**src/rtl/dmem_arbiter_pkg.sv**
```systemverilog
// Shared definitions for the data-memory arbiter: owner encoding and port indices.
package dmem_arbiter_pkg;

   // Port currently holding a burst of grants.
   typedef enum logic [1:0] {
      OWN_NONE = 2'd0,
      OWN_P0   = 2'd1,
      OWN_P1   = 2'd2
   } owner_e;

   // Port indices; also the encoding of the "last port served" register.
   localparam logic P0_IDX = 1'b0;
   localparam logic P1_IDX = 1'b1;

   // Owner value corresponding to a port index.
   function automatic owner_e own_of(input logic idx);
      return (idx == P1_IDX) ? OWN_P1 : OWN_P0;
   endfunction

endpackage

```
**src/rtl/dmem_arbiter_rr_pick2.sv**
```systemverilog
// Combinational two-way round-robin pick with a burst limit.
//  req       in   2    request vector {p1, p0}
//  owner     in   2    port holding the current burst
//  last      in   1    last port served (0 = P0, 1 = P1)
//  count     in   CW   grants given to owner in the current burst
//  gnt_c     out  2    one-hot (or zero) grant vector {p1, p0}
module rr_pick2
   import dmem_arbiter_pkg::*;
#(
   parameter int unsigned MAX_BURST = 4,
   parameter int unsigned CW        = 3
) (
   input  logic [1:0]    req,
   input  owner_e        owner,
   input  logic          last,
   input  logic [CW-1:0] count,
   output logic [1:0]    gnt_c
);

   logic burst_done;

   // Contention is resolved by the burst owner until its limit, else by last-served.
   always_comb begin
      gnt_c      = 2'b00;
      burst_done = (count >= CW'(MAX_BURST));
      case (req)
         2'b01: gnt_c = 2'b01;
         2'b10: gnt_c = 2'b10;
         2'b11: begin
            case (owner)
               OWN_P0:  gnt_c = burst_done ? 2'b10 : 2'b01;
               OWN_P1:  gnt_c = burst_done ? 2'b01 : 2'b10;
               default: gnt_c = (last == P1_IDX) ? 2'b01 : 2'b10;
            endcase
         end
         default: gnt_c = 2'b00;
      endcase
   end

endmodule

```
**src/rtl/dmem_arbiter.sv**
```systemverilog
// Shares a single-port data RAM between the CPU port (P0) and the debug/loader port (P1).
// One access per cycle, round-robin with a burst limit; read data returns one cycle after grant.
//  CLOCK_50            in   clock
//  reset               in   synchronous active-high reset
//  pX_req/we/addr/wdata in  port request, write flag, word address, write data
//  pX_gnt              out  access issued this cycle (combinational)
//  p0_stall            out  CPU request pending without grant (combinational)
//  pX_rvalid/rdata     out  read return, one cycle after a read grant
//  ram_addr/data/wren  out  RAM request of the granted port (combinational)
//  ram_q               in   RAM read data, one cycle after address
module dmem_arbiter
   import dmem_arbiter_pkg::*;
#(
   parameter int unsigned AW        = 8,
   parameter int unsigned DW        = 32,
   parameter int unsigned MAX_BURST = 4
) (
   input  logic          CLOCK_50,
   input  logic          reset,
   input  logic          p0_req,
   input  logic          p0_we,
   input  logic [AW-1:0] p0_addr,
   input  logic [DW-1:0] p0_wdata,
   output logic          p0_gnt,
   output logic          p0_stall,
   output logic          p0_rvalid,
   output logic [DW-1:0] p0_rdata,
   input  logic          p1_req,
   input  logic          p1_we,
   input  logic [AW-1:0] p1_addr,
   input  logic [DW-1:0] p1_wdata,
   output logic          p1_gnt,
   output logic          p1_rvalid,
   output logic [DW-1:0] p1_rdata,
   output logic [AW-1:0] ram_addr,
   output logic [DW-1:0] ram_data,
   output logic          ram_wren,
   input  logic [DW-1:0] ram_q
);

   localparam int unsigned CW = $clog2(MAX_BURST + 1);

   owner_e        owner_q, owner_d;
   logic          last_q, last_d;
   logic [CW-1:0] count_q, count_d;
   logic [1:0]    rd_pend_q, rd_pend_d;
   logic [DW-1:0] p0_rdata_q, p0_rdata_d;
   logic [DW-1:0] p1_rdata_q, p1_rdata_d;
   logic [1:0]    gnt_c;
   logic          sel;

   rr_pick2 #(
      .MAX_BURST (MAX_BURST),
      .CW        (CW)
   ) u_pick (
      .req   ({p1_req, p0_req}),
      .owner (owner_q),
      .last  (last_q),
      .count (count_q),
      .gnt_c (gnt_c)
   );

   // Grant, stall and RAM request mux.
   always_comb begin
      ram_addr = '0;
      ram_data = '0;
      ram_wren = 1'b0;
      p0_gnt   = gnt_c[0];
      p1_gnt   = gnt_c[1];
      p0_stall = p0_req & ~gnt_c[0];
      if (gnt_c[0]) begin
         ram_addr = p0_addr;
         ram_data = p0_wdata;
         ram_wren = p0_we & ~reset;
      end else if (gnt_c[1]) begin
         ram_addr = p1_addr;
         ram_data = p1_wdata;
         ram_wren = p1_we & ~reset;
      end
   end

   // Read return: a pending read is cancelled by reset in its return cycle.
   always_comb begin
      p0_rvalid  = rd_pend_q[0] & ~reset;
      p1_rvalid  = rd_pend_q[1] & ~reset;
      p0_rdata   = p0_rvalid ? ram_q : p0_rdata_q;
      p1_rdata   = p1_rvalid ? ram_q : p1_rdata_q;
      p0_rdata_d = p0_rdata;
      p1_rdata_d = p1_rdata;
   end

   // Arbiter next state: burst tracking and read-pending flags.
   always_comb begin
      owner_d   = owner_q;
      last_d    = last_q;
      count_d   = count_q;
      sel       = gnt_c[1];
      rd_pend_d = {gnt_c[1] & ~p1_we, gnt_c[0] & ~p0_we};
      if (gnt_c != 2'b00) begin
         if (owner_q == own_of(sel)) begin
            // Saturate so an uncontended port can keep going without wrapping.
            if (count_q < CW'(MAX_BURST)) begin
               count_d = count_q + CW'(1);
            end
         end else begin
            owner_d = own_of(sel);
            count_d = CW'(1);
         end
         last_d = sel;
      end else begin
         owner_d = OWN_NONE;
         count_d = '0;
      end
   end

   // State registers.
   always_ff @(posedge CLOCK_50) begin
      if (reset) begin
         owner_q    <= OWN_NONE;
         last_q     <= P1_IDX;
         count_q    <= '0;
         rd_pend_q  <= '0;
         p0_rdata_q <= '0;
         p1_rdata_q <= '0;
      end else begin
         owner_q    <= owner_d;
         last_q     <= last_d;
         count_q    <= count_d;
         rd_pend_q  <= rd_pend_d;
         p0_rdata_q <= p0_rdata_d;
         p1_rdata_q <= p1_rdata_d;
      end
   end

endmodule

```
**config.mk**
```make
export PLATFORM = asap7
export DESIGN_NAME = dmem_arbiter
export DESIGN_NICKNAME = d
export VERILOG_FILES = /design/src/rtl/dmem_arbiter_pkg.sv /design/src/rtl/dmem_arbiter_rr_pick2.sv /design/src/rtl/dmem_arbiter.sv
export SDC_FILE = /design/constraint.sdc
export NUM_CORES = 1
export LEC_CHECK = 0
export BUFFER_PORTS_ARGS = -buffer_cell BUFx2_ASAP7_75t_R
export CAP_MARGIN = 20
export CORE_MARGIN = 1.2
export CORE_UTILIZATION = 40
export CORNER = WC
export DETAILED_ROUTE_END_ITERATION = 6
export PLACE_DENSITY_LB_ADDON = 0.05
export SETUP_SLACK_MARGIN = 20.0
export SLEW_MARGIN = 20
export SYNTH_ARGS = -nofsm -noshare
export SYNTH_HDL_FRONTEND = slang
export SYNTH_SLANG_ARGS = --single-unit
export TNS_END_PERCENT = 30
```
**constraint.sdc**
```tcl
# times in ps, capacitances in fF
create_clock -name CLOCK_50 -period 555 [get_ports CLOCK_50]
set_clock_uncertainty 20 [all_clocks]
set_input_delay 111 -clock CLOCK_50 [delete_from_list [all_inputs] [get_ports CLOCK_50]]
set_output_delay 111 -clock CLOCK_50 [all_outputs]
set_load 3 [all_outputs]
```
==> impl_metrics.csv, run 1 <==
group,metric,value,unit
route,viasPerCell,6.24,
worst_setup_path,crit_top_cell,"BUFx3",
synthesis,syn-num-nets,781,
route,drt-initial-drc-count,151,
placed_design,dpl.hpwl,1260,um
final_layout,fin_nets,951,
cts,cts_inserted_buffers,9,
route,drtPass1Iterations,4,
placed_design,place_congestion,0.582,
pwr,intPower,0.000229,W
sta,finalSetupViolations,44,
worst_setup_path,crit_required,424,ps
worst_setup_path,end_kind,"primary output",
cts,htree_levels,3,
global_routing,gr-total-overflow,0,
final_layout,area_growth_syn_to_layout,26.5,%
die,num_rows,48,
final_layout,multi_input_area,38.0,um^2
final_layout,fill_cells,990,
sta,setup_ws,-60.4,ps
pwr,leakage,1290,nW
run_status,status,"finished, violations left",
cts,clkTransAtPathRegs,33,ps
die,initial_core_util,41.2,%
worst_setup_path,cp.arrival,484,ps
route,wl_per_cell,1.86,um
route,m2_length,632,um
synthesis,synthTopCellsByArea,"DFFHQNx1 (30%), NOR2x1 (16%), OA21x2 (9.6%)",
pwr,seq_power_share,40.0,%
die,coreArea,171,um^2
cts,cts_buffer_depth,2,
route,dr_total_vias,5830,
synthesis,yosys.area.top_type,"DFFHQNx1",
route,drc,0,
final_layout,drive_above_1_share,43.6,%
pwr,p_clk_share,30.1,%
die,ios,228,
global_routing,grt_pass1_vias,5798,
pwr,swShare,29.5,%
route,final_antenna_net_count,0,
synthesis,syn-cell-area,70.4,um^2
worst_hold_path,hold_path.class,"in2reg",
route,routed-wl-m3,758,um
worst_setup_path,critPathLaunchType,"register",
synthesis,ys_types,24,
cts,clk_latency,93,ps
global_routing,track_usage,8.54,%
synthesis,synth-seq-cells,72,
pwr,switchingPower,0.0000962,W
worst_setup_path,crit_chain,"BUFx3 -> MAJx2 -> AO222x2 -> BUFx12f -> AO32x1 -> BUFx3",
synthesis,yosysTopAreaCellShare,29.8,%
sta,finalHoldViolCount,0,
sta,relSlewSlack,26.6,%
pwr,powerDensity,3660,nW/um^2
worst_setup_path,critPathMaxFanout,40,
worst_setup_path,max_stage_delay,97,ps
sta,fmax,1630,MHz
cts,clock_sinks,72,
synthesis,avgSynthCellArea,0.106,um^2
route,route.m4.wl,221,um
synthesis,async_flop_share,0,%
final_layout,register_area,21.1,um^2
run,max_cap_viol_count,0,
sta,setup_tns,-2279,ps
cts,cts_root_buf,"BUFx4",
sta,worstMarginPinSlew,235,ps
die,die_w,15.7,um
worst_setup_path,crit_family,"compound AO/OA/AOI/OAI gates",
cts,hold_buffers,0,
synthesis,yosys_warnings,1,
synthesis,syn_inst,663,
sta,post-route-period-util,111,%
placed_design,io_buffers,227,
final_layout,num_antenna_cells,0,
worst_setup_path,cpMaxStageDelayCell,"DFFHQNx1",
synthesis,yosys_most_used_dff,"DFFHQNx1",
die,floorplan.die_area,245,um^2
synthesis,yosys-top-cells-count,"NOR2x1 (131), INVx1 (106), DFFHQNx1 (72)",
run_status,violations,"setup timing",
worst_setup_path,critPathKind,"reg2out",
global_routing,grt_max_degree,65,
route,drt-total-wl,1730,um
sta,rsz0062_at_grt,"true",
cts,cts_tree,"done",
sta,post-route-min-period,615,ps
sta,slew_viol_final,0,
pwr,combPwrFrac,29.9,%
synthesis,ys_seq_area_share,29.8,%
pwr,p_total,0.000326,W
die,die_y,15.7,um
pwr,ir_drop,1220,uV
synthesis,yosysMostFrequentCell,"NOR2x1",
global_routing,grt_pass1_wl,2750,um
worst_setup_path,critPathBufInv,3,
## final cells by class
| type | instances | share of cell area [%] |
|---|---|---|
| multi-input combinational | 393 | 42.6 |
| sequential | 72 | 23.6 |
| clock inverter | 2 | 0.196 |
| inverter | 107 | 5.29 |
| timing repair buffer | 250 | 22.9 |
| clock buffer | 14 | 2.19 |
| tap | 96 | 3.14 |
## worst min-delay path: stages
cell and delay, ps:
BUFx2 21, INVx1 10, AND3x1 22
## flip-flops by register name, summed over array words and instances (netlist names)
register,cells
count_q,3
p0_rdata_q,32
p1_rdata_q,32
rd_pend_q,2
last_q,1
owner_q,2
## placed cells by master (no fill, tap or decap)
cell,count
AND2x2,5
AND3x1,3
AND4x1,2
AO21x1,67
AO221x2,1
AO222x2,1
AO32x1,40
AO33x2,1
AOI21x1,1
BUFx10,5
BUFx12f,1
BUFx16f,1
BUFx2,180
BUFx24,1
BUFx3,58
BUFx4,10
BUFx4f,1
BUFx5,2
BUFx6f,5
DFFHQNx1,70
DFFHQNx3,2
INVx1,105
INVx2,2
INVx3,1
INVx5,1
MAJx2,2
NAND2x1,64
NOR2x1,116
NOR2x2,15
OA211x2,3
OA21x2,66
OAI21x1,2
OR3x1,3
XOR2x2,1
## metrics by stage
stage,hold slack (ps),instance area (um^2),std cells,worst slack (ps),utilization [%]
2_1_floorplan,84.4,70.4,663,40.5,-
3_3_place_gp,87.6,83.7,911,24.3,49.0
3_5_place_dp,88.9,83.7,911,22.2,49.0
4_1_cts,23.4,87.2,934,-55.6,51.1
5_1_grt,20.8,89.0,934,-76.7,52.1
6_report,27.3,89.0,934,-60.4,52.1
## layer usage
| layer | track usage [%] | part of all wire (%) |
|---|---|---|
| M7 | 0 | 0 |
| M6 | 0 | 0 |
| M5 | 3.96 | 7.0 |
| M4 | 5.39 | 13 |
| M3 | 15.2 | 44 |
| M2 | 17.6 | 36 |
## logic make-up after synthesis
| group | synth area share (%) |
|---|---|
| AOI/OAI and AO/OA | 26.2 |
| buffers and inverters | 17.5 |
| and+or+nand+nor | 25.9 |
| DFF | 29.8 |
| adders and majority gates | 0.373 |
| xor gates and xnor gates | 0.228 |
## final timing paths
path	start	end	slack, ps	cells after the start
setup / recovery	owner_q[1]	ram_data[20]	-60	6
hold / removal	p1_we	rd_pend_q[1]	27	3
setup reg to reg	owner_q[1]	last_q	170	6
hold reg to reg	count_q[1]	count_q[2]	90	2
## power by group through the flow
stage               clock network [W]  registers, W  logic (W)
floorplan                           0      0.000135  0.0000728
global placement                    0      0.000135  0.0000904
detailed placement                  0      0.000135  0.0000909
CTS                          0.000100      0.000130  0.0000953
global route                 0.000105      0.000131   0.000102
finish                      0.0000982      0.000130  0.0000977
## what timing repair did
item	in CTS	in global routing
setup endpoints to repair	108	108
setup buffers	6	0
pin swaps	0	6
gates cloned	1	0
resized for setup	37	63
(Power assumes the default switching activity.)
==> run 2: changes to the inputs <==
--- a/config.mk
+++ b/config.mk
@@ -5,6 +5,7 @@
 export SDC_FILE = /design/constraint.sdc
 export NUM_CORES = 1
 export LEC_CHECK = 0
+export ABC_AREA = 1
 export BUFFER_PORTS_ARGS = -buffer_cell BUFx2_ASAP7_75t_R
 export CAP_MARGIN = 20
 export CORE_MARGIN = 1.2
==> run 2 against run 1 <==
  * The run still ends with setup timing unresolved
  * Final cell count fell by 19%
  * Clock power decreased by 3.6%
  * Register-to-register slack got worse by 9 ps
  * Critical path depth is 4 higher
  * Total power down 2.7%
  * Critical path type unchanged
==> impl_metrics.csv, run 2 <==
group,metric,value,unit
worst_setup_path,end_kind,"primary output",
global_routing,grt_pass1_vias,4487,
route,drc,0,
placed_design,place_area,70.4,um^2
worst_setup_path,crit_required,424,ps
sta,setup_ws,-56.4,ps
run_status,violations,"setup timing",
sta,worstMarginPinSlew,110,ps
global_routing,gr-total-overflow,0,
worst_hold_path,hold_path.class,"in2reg",
die,initial_core_util,41.5,%
die,ios,228,
worst_hold_path,hp-start,"p0_we",
pwr,p_total,0.000317,W
run_status,status,"finished, violations left",
global_routing,grt_max_degree,49,
sta,rsz0062_at_grt,"true",
cts,htree_levels,3,
sta,post-route-min-period,611,ps
worst_setup_path,critPathMaxFanout,11,
worst_setup_path,rrSetupSlack,161,ps
die,floorplan.die_area,191,um^2
cts,cts_tree,"done",
route,wl_per_cell,1.90,um
final_layout,fin_nets,787,
final_layout,mostFrequentLayoutCells,"BUFx2 (196), AO21x1 (105), AND2x2 (99)",
synthesis,yosys-top-cells-count,"AND2x2 (105), AO21x1 (105), NOR2x1 (77)",
die,num_rows,41,
synthesis,synth-seq-cells,72,
synthesis,synthTopCellsByArea,"DFFHQNx1 (40%), AND2x2 (18%), AO21x1 (18%)",
die,coreArea,126,um^2
final_layout,fill_cells,738,
placed_design,io_buffers,227,
worst_setup_path,r2r-end,"count_q[1]",
worst_setup_path,reg2reg_depth,10,
sta,fmax,1640,MHz
final_layout,area_growth_syn_to_layout,45.2,%
cts,clkTransAtPathRegs,34,ps
placed_design,dp_slack,7.58,ps
cts,clock_sinks,72,
synthesis,ys_seq_area_share,40.3,%
sta,post-route-period-util,110,%
route,viasPerCell,6.06,
synthesis,yosysTopAreaCellShare,40.3,%
pwr,ir_drop,1920,uV
run,max_cap_viol_count,0,
cts,cts_root_buf,"BUFx4",
cts,hold_buffers,0,
worst_setup_path,critPathKind,"reg2out",
synthesis,avgSynthCellArea,0.121,um^2
sta,slew_viol_final,0,
route,drt-total-wl,1440,um
pwr,powerDensity,4200,nW/um^2
worst_setup_path,crit_start,"owner_q[0]",
die,die_y,13.8,um
synthesis,syn-cell-area,52.1,um^2
synthesis,yosys_most_used_dff,"DFFHQNx1",
final_layout,final_common_cell,"BUFx2",
sta,finalHoldViolCount,0,
cts,cts_inserted_buffers,9,
final_layout,num_antenna_cells,0,
final_layout,stdcell_area,75.6,um^2
global_routing,track_usage,8.90,%
global_routing,grt_pass1_wl,2200,um
route,drt-initial-drc-count,73,
route,final_antenna_net_count,0,
cts,cts_buffer_depth,2,
worst_hold_path,hold_path_end,"rd_pend_q[0]",
die,die_w,13.8,um
pwr,leakage,1150,nW
sta,relSlewSlack,65.6,%
synthesis,syn-num-nets,547,
final_layout,top_regs,"p0_rdata_q x32, p1_rdata_q x32, count_q x3",
worst_setup_path,critPathLaunchType,"register",
final_layout,post-route-util,60.2,%
worst_setup_path,cp.arrival,480,ps
synthesis,ys_types,16,
sta,finalSetupViolations,44,
worst_hold_path,min_path_cells,3,
worst_setup_path,rr_startpoint,"owner_q[0]",
synthesis,yosys.area.top_type,"DFFHQNx1",
synthesis,async_flop_share,0,%
route,drtPass1Iterations,4,
synthesis,syn_inst,429,
placed_design,dpl.hpwl,1110,um
final_layout,drive_above_1_share,57.7,%
synthesis,yosys_warnings,1,
cts,clk_latency,89,ps
route,dr_total_vias,4573,
placed_design,place_congestion,0.542,
-- run 2: cell types whose count changed after synthesis, moves of 29 or more --
cell	delta
INVx1	-96
AND2x2	+100
AO32x1	-40
BUFx2	-29
NOR2x1	-54
BUFx3	-29
NAND2x1	-56
OA21x2	-65
AO21x1	+38
-- run 2: routing by layer --
metal	routed length, um	share of wire [%]	global-route usage [%]	vias up
M2	502	35	17.0	2213
M6	0	0	0	0
M4	131	9.1	4.04	195
M1	-	-	-	1850
M7	0	0	0	-
M3	612	43	16.3	315
M5	191	13	7.03	0
-- run 2: repair_timing --
| item | CTS | global route |
|---|---|---|
| setup endpoints to repair | 59 | 57 |
| gates cloned | 0 | 4 |
| resized for setup | 42 | 35 |
| setup buffers | 4 | 5 |
| pin swaps | 0 | 6 |
-- run 2: where the power goes --
group / internal, W / total (W) / switching (W)
sequential: 0.000126 / 0.000127 / 0.00000168
clock: 0.0000551 / 0.0000947 / 0.0000395
combinational: 0.0000497 / 0.0000954 / 0.0000447
-- run 2: cell type report --
type                       count  area (um^2)  share of cell area (%)
multi-input combinational    315         28.6                    37.8
sequential                    72         21.0                    27.8
timing repair buffer         259         21.0                    27.7
tap                           82         2.39                    3.16
clock buffer                  15         2.07                    2.74
inverter                      12        0.569                   0.752
-- run 2: how the worst max path moves through the flow --
stage,to,slack (ps),cells past startpoint
finish,ram_data[25],-56,10
floorplan,ram_addr[3],55,7
global route,ram_data[25],-80,10
detailed placement,ram_data[6],8,9
CTS,ram_data[13],-58,9
global placement,ram_addr[2],13,9
-- run 2: through the flow --
step	std cells	hold WS (ps)	setup TNS, ps
floorplan	429	87.1	0
global placement	727	89.2	0
detailed placement	727	91.1	0
CTS	746	33.1	-2243
global route	755	30.5	-3140
finish	755	36.4	-2085
-- run 2: cell families after synthesis --
family | Yosys count | share of synthesized area, %
AOI/OAI and AO/OA | 119 | 20.7
xor gates and xnor gates | 2 | 0.616
buffers and inverters | 42 | 5.74
DFF | 72 | 40.3
and+or+nand+nor | 194 | 32.6
-- run 2: worst max-delay path, stage by stage (launching register included) --
cell      delay (ps)
DFFHQNx1          95
BUFx3             44
BUFx6f            27
AOI21x1           18
NOR2x1            21
OAI21x1           23
BUFx6f            38
BUFx6f            35
AND2x2            31
AO21x1            24
BUFx3             32
==> run 3: changes to the inputs <==
--- a/config.mk
+++ b/config.mk
@@ -6,14 +6,16 @@
 export NUM_CORES = 1
 export LEC_CHECK = 0
 export ABC_AREA = 1
-export BUFFER_PORTS_ARGS = -buffer_cell BUFx2_ASAP7_75t_R
+export BUFFER_PORTS_ARGS = -buffer_cell BUFx3_ASAP7_75t_R
 export CAP_MARGIN = 20
 export CORE_MARGIN = 1.2
 export CORE_UTILIZATION = 40
 export CORNER = WC
 export DETAILED_ROUTE_END_ITERATION = 6
+export GPL_TIMING_DRIVEN = 1
 export PLACE_DENSITY_LB_ADDON = 0.05
 export SETUP_SLACK_MARGIN = 20.0
+export SKIP_LAST_GASP = 1
 export SLEW_MARGIN = 20
 export SYNTH_ARGS = -nofsm -noshare
 export SYNTH_HDL_FRONTEND = slang
==> run 3 against run 2 <==
  * The run still ends with setup timing unresolved
  * Die area did not move
  * Sequential cell count did not move
  * Wire length rose by 0.83%
  * Sequential share of layout area fell by 0.19 points
  * Register-to-register slack got worse by 23 ps
  * Setup slack improved by 7.8 ps
  * Clock power fell by 15%
  * Final area rose by 0.67%
==> impl_metrics.csv, run 3 (synthesis gave the netlist of run 2 again) <==
group,metric,value,unit
die,floorplan.die_area,191,um^2
placed_design,place_inst,721,
final_layout,mostFrequentLayoutCells,"BUFx3 (232), AO21x1 (105), AND2x2 (104)",
run_status,status,"finished, violations left",
route,final_antenna_net_count,0,
worst_setup_path,crit_start,"owner_q[0]",
cts,cts_tree,"done",
cts,htree_levels,3,
placed_design,dpl.hpwl,1140,um
run_status,violations,"setup timing",
route,m2_length,481,um
die,die_w,13.8,um
pwr,switchingPower,0.0000854,W
final_layout,num_antenna_cells,0,
sta,rsz0062_at_grt,"true",
pwr,combPwrFrac,31.8,%
route,drtPass1Iterations,4,
route,drt-total-wl,1450,um
cts,clock_sinks,72,
sta,setup_ws,-48.6,ps
global_routing,grt_pass1_vias,4571,
placed_design,io_buffers,227,
final_layout,top_regs,"p0_rdata_q x32, p1_rdata_q x32, count_q x3",
die,num_rows,41,
sta,post-route-min-period,604,ps
worst_setup_path,critPathKind,"reg2out",
worst_setup_path,critPathLaunchType,"register",
worst_setup_path,crit_family,"simple AND/OR/NAND/NOR gates",
route,routed-wl-m3,611,um
pwr,ir_drop,1350,uV
final_layout,final_common_cell,"BUFx3",
sta,relSlewSlack,54.1,%
final_layout,stdcell_count,744,
final_layout,fin_nets,776,
worst_setup_path,rr_startpoint,"owner_q[0]",
route,route.m4.wl,148,um
final_layout,area_growth_syn_to_layout,46.2,%
pwr,intPower,0.000218,W
cts,clkTransAtPathRegs,34,ps
worst_setup_path,crit_top_cell,"BUFx3",
cts,cts_inserted_buffers,9,
pwr,seq_power_share,41.7,%
worst_setup_path,end_kind,"primary output",
placed_design,dp_slack,5.11,ps
worst_setup_path,rrSetupSlack,138,ps
pwr,swShare,28.0,%
placed_design,place_area,73.4,um^2
worst_setup_path,critPathBufInv,3,
die,initial_core_util,41.5,%
pwr,p_clk_share,26.5,%
cts,cts_root_buf,"BUFx4",
worst_hold_path,hold_path.class,"in2reg",
global_routing,grt_max_degree,61,
worst_setup_path,cp.arrival,473,ps
sta,post-route-period-util,109,%
placed_design,place_congestion,0.537,
cts,clk_latency,90,ps
cts,cts_buffer_depth,2,
sta,whs,31.3,ps
worst_setup_path,cpMaxStageDelayCell,"DFFHQNx1",
run,max_cap_viol_count,0,
final_layout,post-route-util,60.7,%
global_routing,grt_pass1_wl,2240,um
worst_setup_path,max_stage_delay,91,ps
pwr,powerDensity,4010,nW/um^2
die,ios,228,
final_layout,drive_above_1_share,56.5,%
die,coreArea,126,um^2
global_routing,gr-total-overflow,0,
sta,slew_viol_final,0,
route,drc,0,
worst_setup_path,critPathMaxFanout,15,
route,viasPerCell,6.13,
pwr,leakage,1210,nW
global_routing,track_usage,9.11,%
final_layout,fill_cells,742,
sta,finalHoldViolCount,0,
sta,fmax,1660,MHz
final_layout,stdcell_area,76.1,um^2
route,dr_total_vias,4560,
worst_setup_path,crit_required,424,ps
sta,worstMarginPinSlew,147,ps
route,wl_per_cell,1.95,um
route,drt-initial-drc-count,91,
cts,hold_buffers,0,
worst_setup_path,crit_chain,"BUFx3 -> NOR2x1 -> OAI21x1 -> NAND2x1 -> AND2x4 -> BUFx6f -> AO21x1 -> BUFx3",
worst_hold_path,hp-start,"p0_we",
sta,finalSetupViolations,42,
die,die_y,13.8,um
## run 3: worst min-delay path, stage by stage
cell and delay [ps]:
BUFx3 19, INVx1 11, AND3x1 22
## run 3: area by class of cell
class,instances,area (um^2),share of cell area [%]
clock buffer,14,1.59,2.09
clock inverter,1,0.102,0.134
inverter,12,0.569,0.747
multi-input combinational,315,28.2,37.0
sequential,72,21.0,27.6
tap,82,2.39,3.14
timing repair buffer,248,22.3,29.3
## run 3: worst paths after layout
check | endpoint | depth (start not counted)
worst max register to register | count_q[2] | 11
worst min-delay path | rd_pend_q[0] | 3
worst min register to register | count_q[2] | 2
worst max-delay path | ram_data[10] | 8
## run 3: routing by layer
layer  part of all wire, %  vias up  global-route usage [%]
M7                       0        -                       0
M6                       0        0                       0
M5                      14        0                    7.25
M4                      10      202                    4.58
M3                      42      324                    16.7
M2                      33     2206                    16.9
M1                       -     1828                       -
## run 3: timing repair
item | 4_1_cts | 5_1_grt
gates cloned | 4 | 0
setup buffers | 4 | 0
setup endpoints to repair | 58 | 95
resized for setup | 13 | 0
pin swaps | 1 | 0
## run 3: power groups by stage
stage / combinational (W) / sequential (W) / clock, W
6_report: 0.0000969 / 0.000127 / 0.0000808
5_1_grt: 0.000101 / 0.000127 / 0.0000859
4_1_cts: 0.0000978 / 0.000127 / 0.0000822
3_5_place_dp: 0.0000929 / 0.000132 / 0
3_3_place_gp: 0.0000925 / 0.000132 / 0
2_1_floorplan: 0.0000531 / 0.000132 / 0
## run 3: stage by stage
stage / total power [W] / setup TNS, ps
finish: 0.000305 / -1818
global route: 0.000314 / -2694
CTS: 0.000307 / -1896
detailed placement: 0.000225 / 0
global placement: 0.000225 / 0
floorplan: 0.000185 / 0
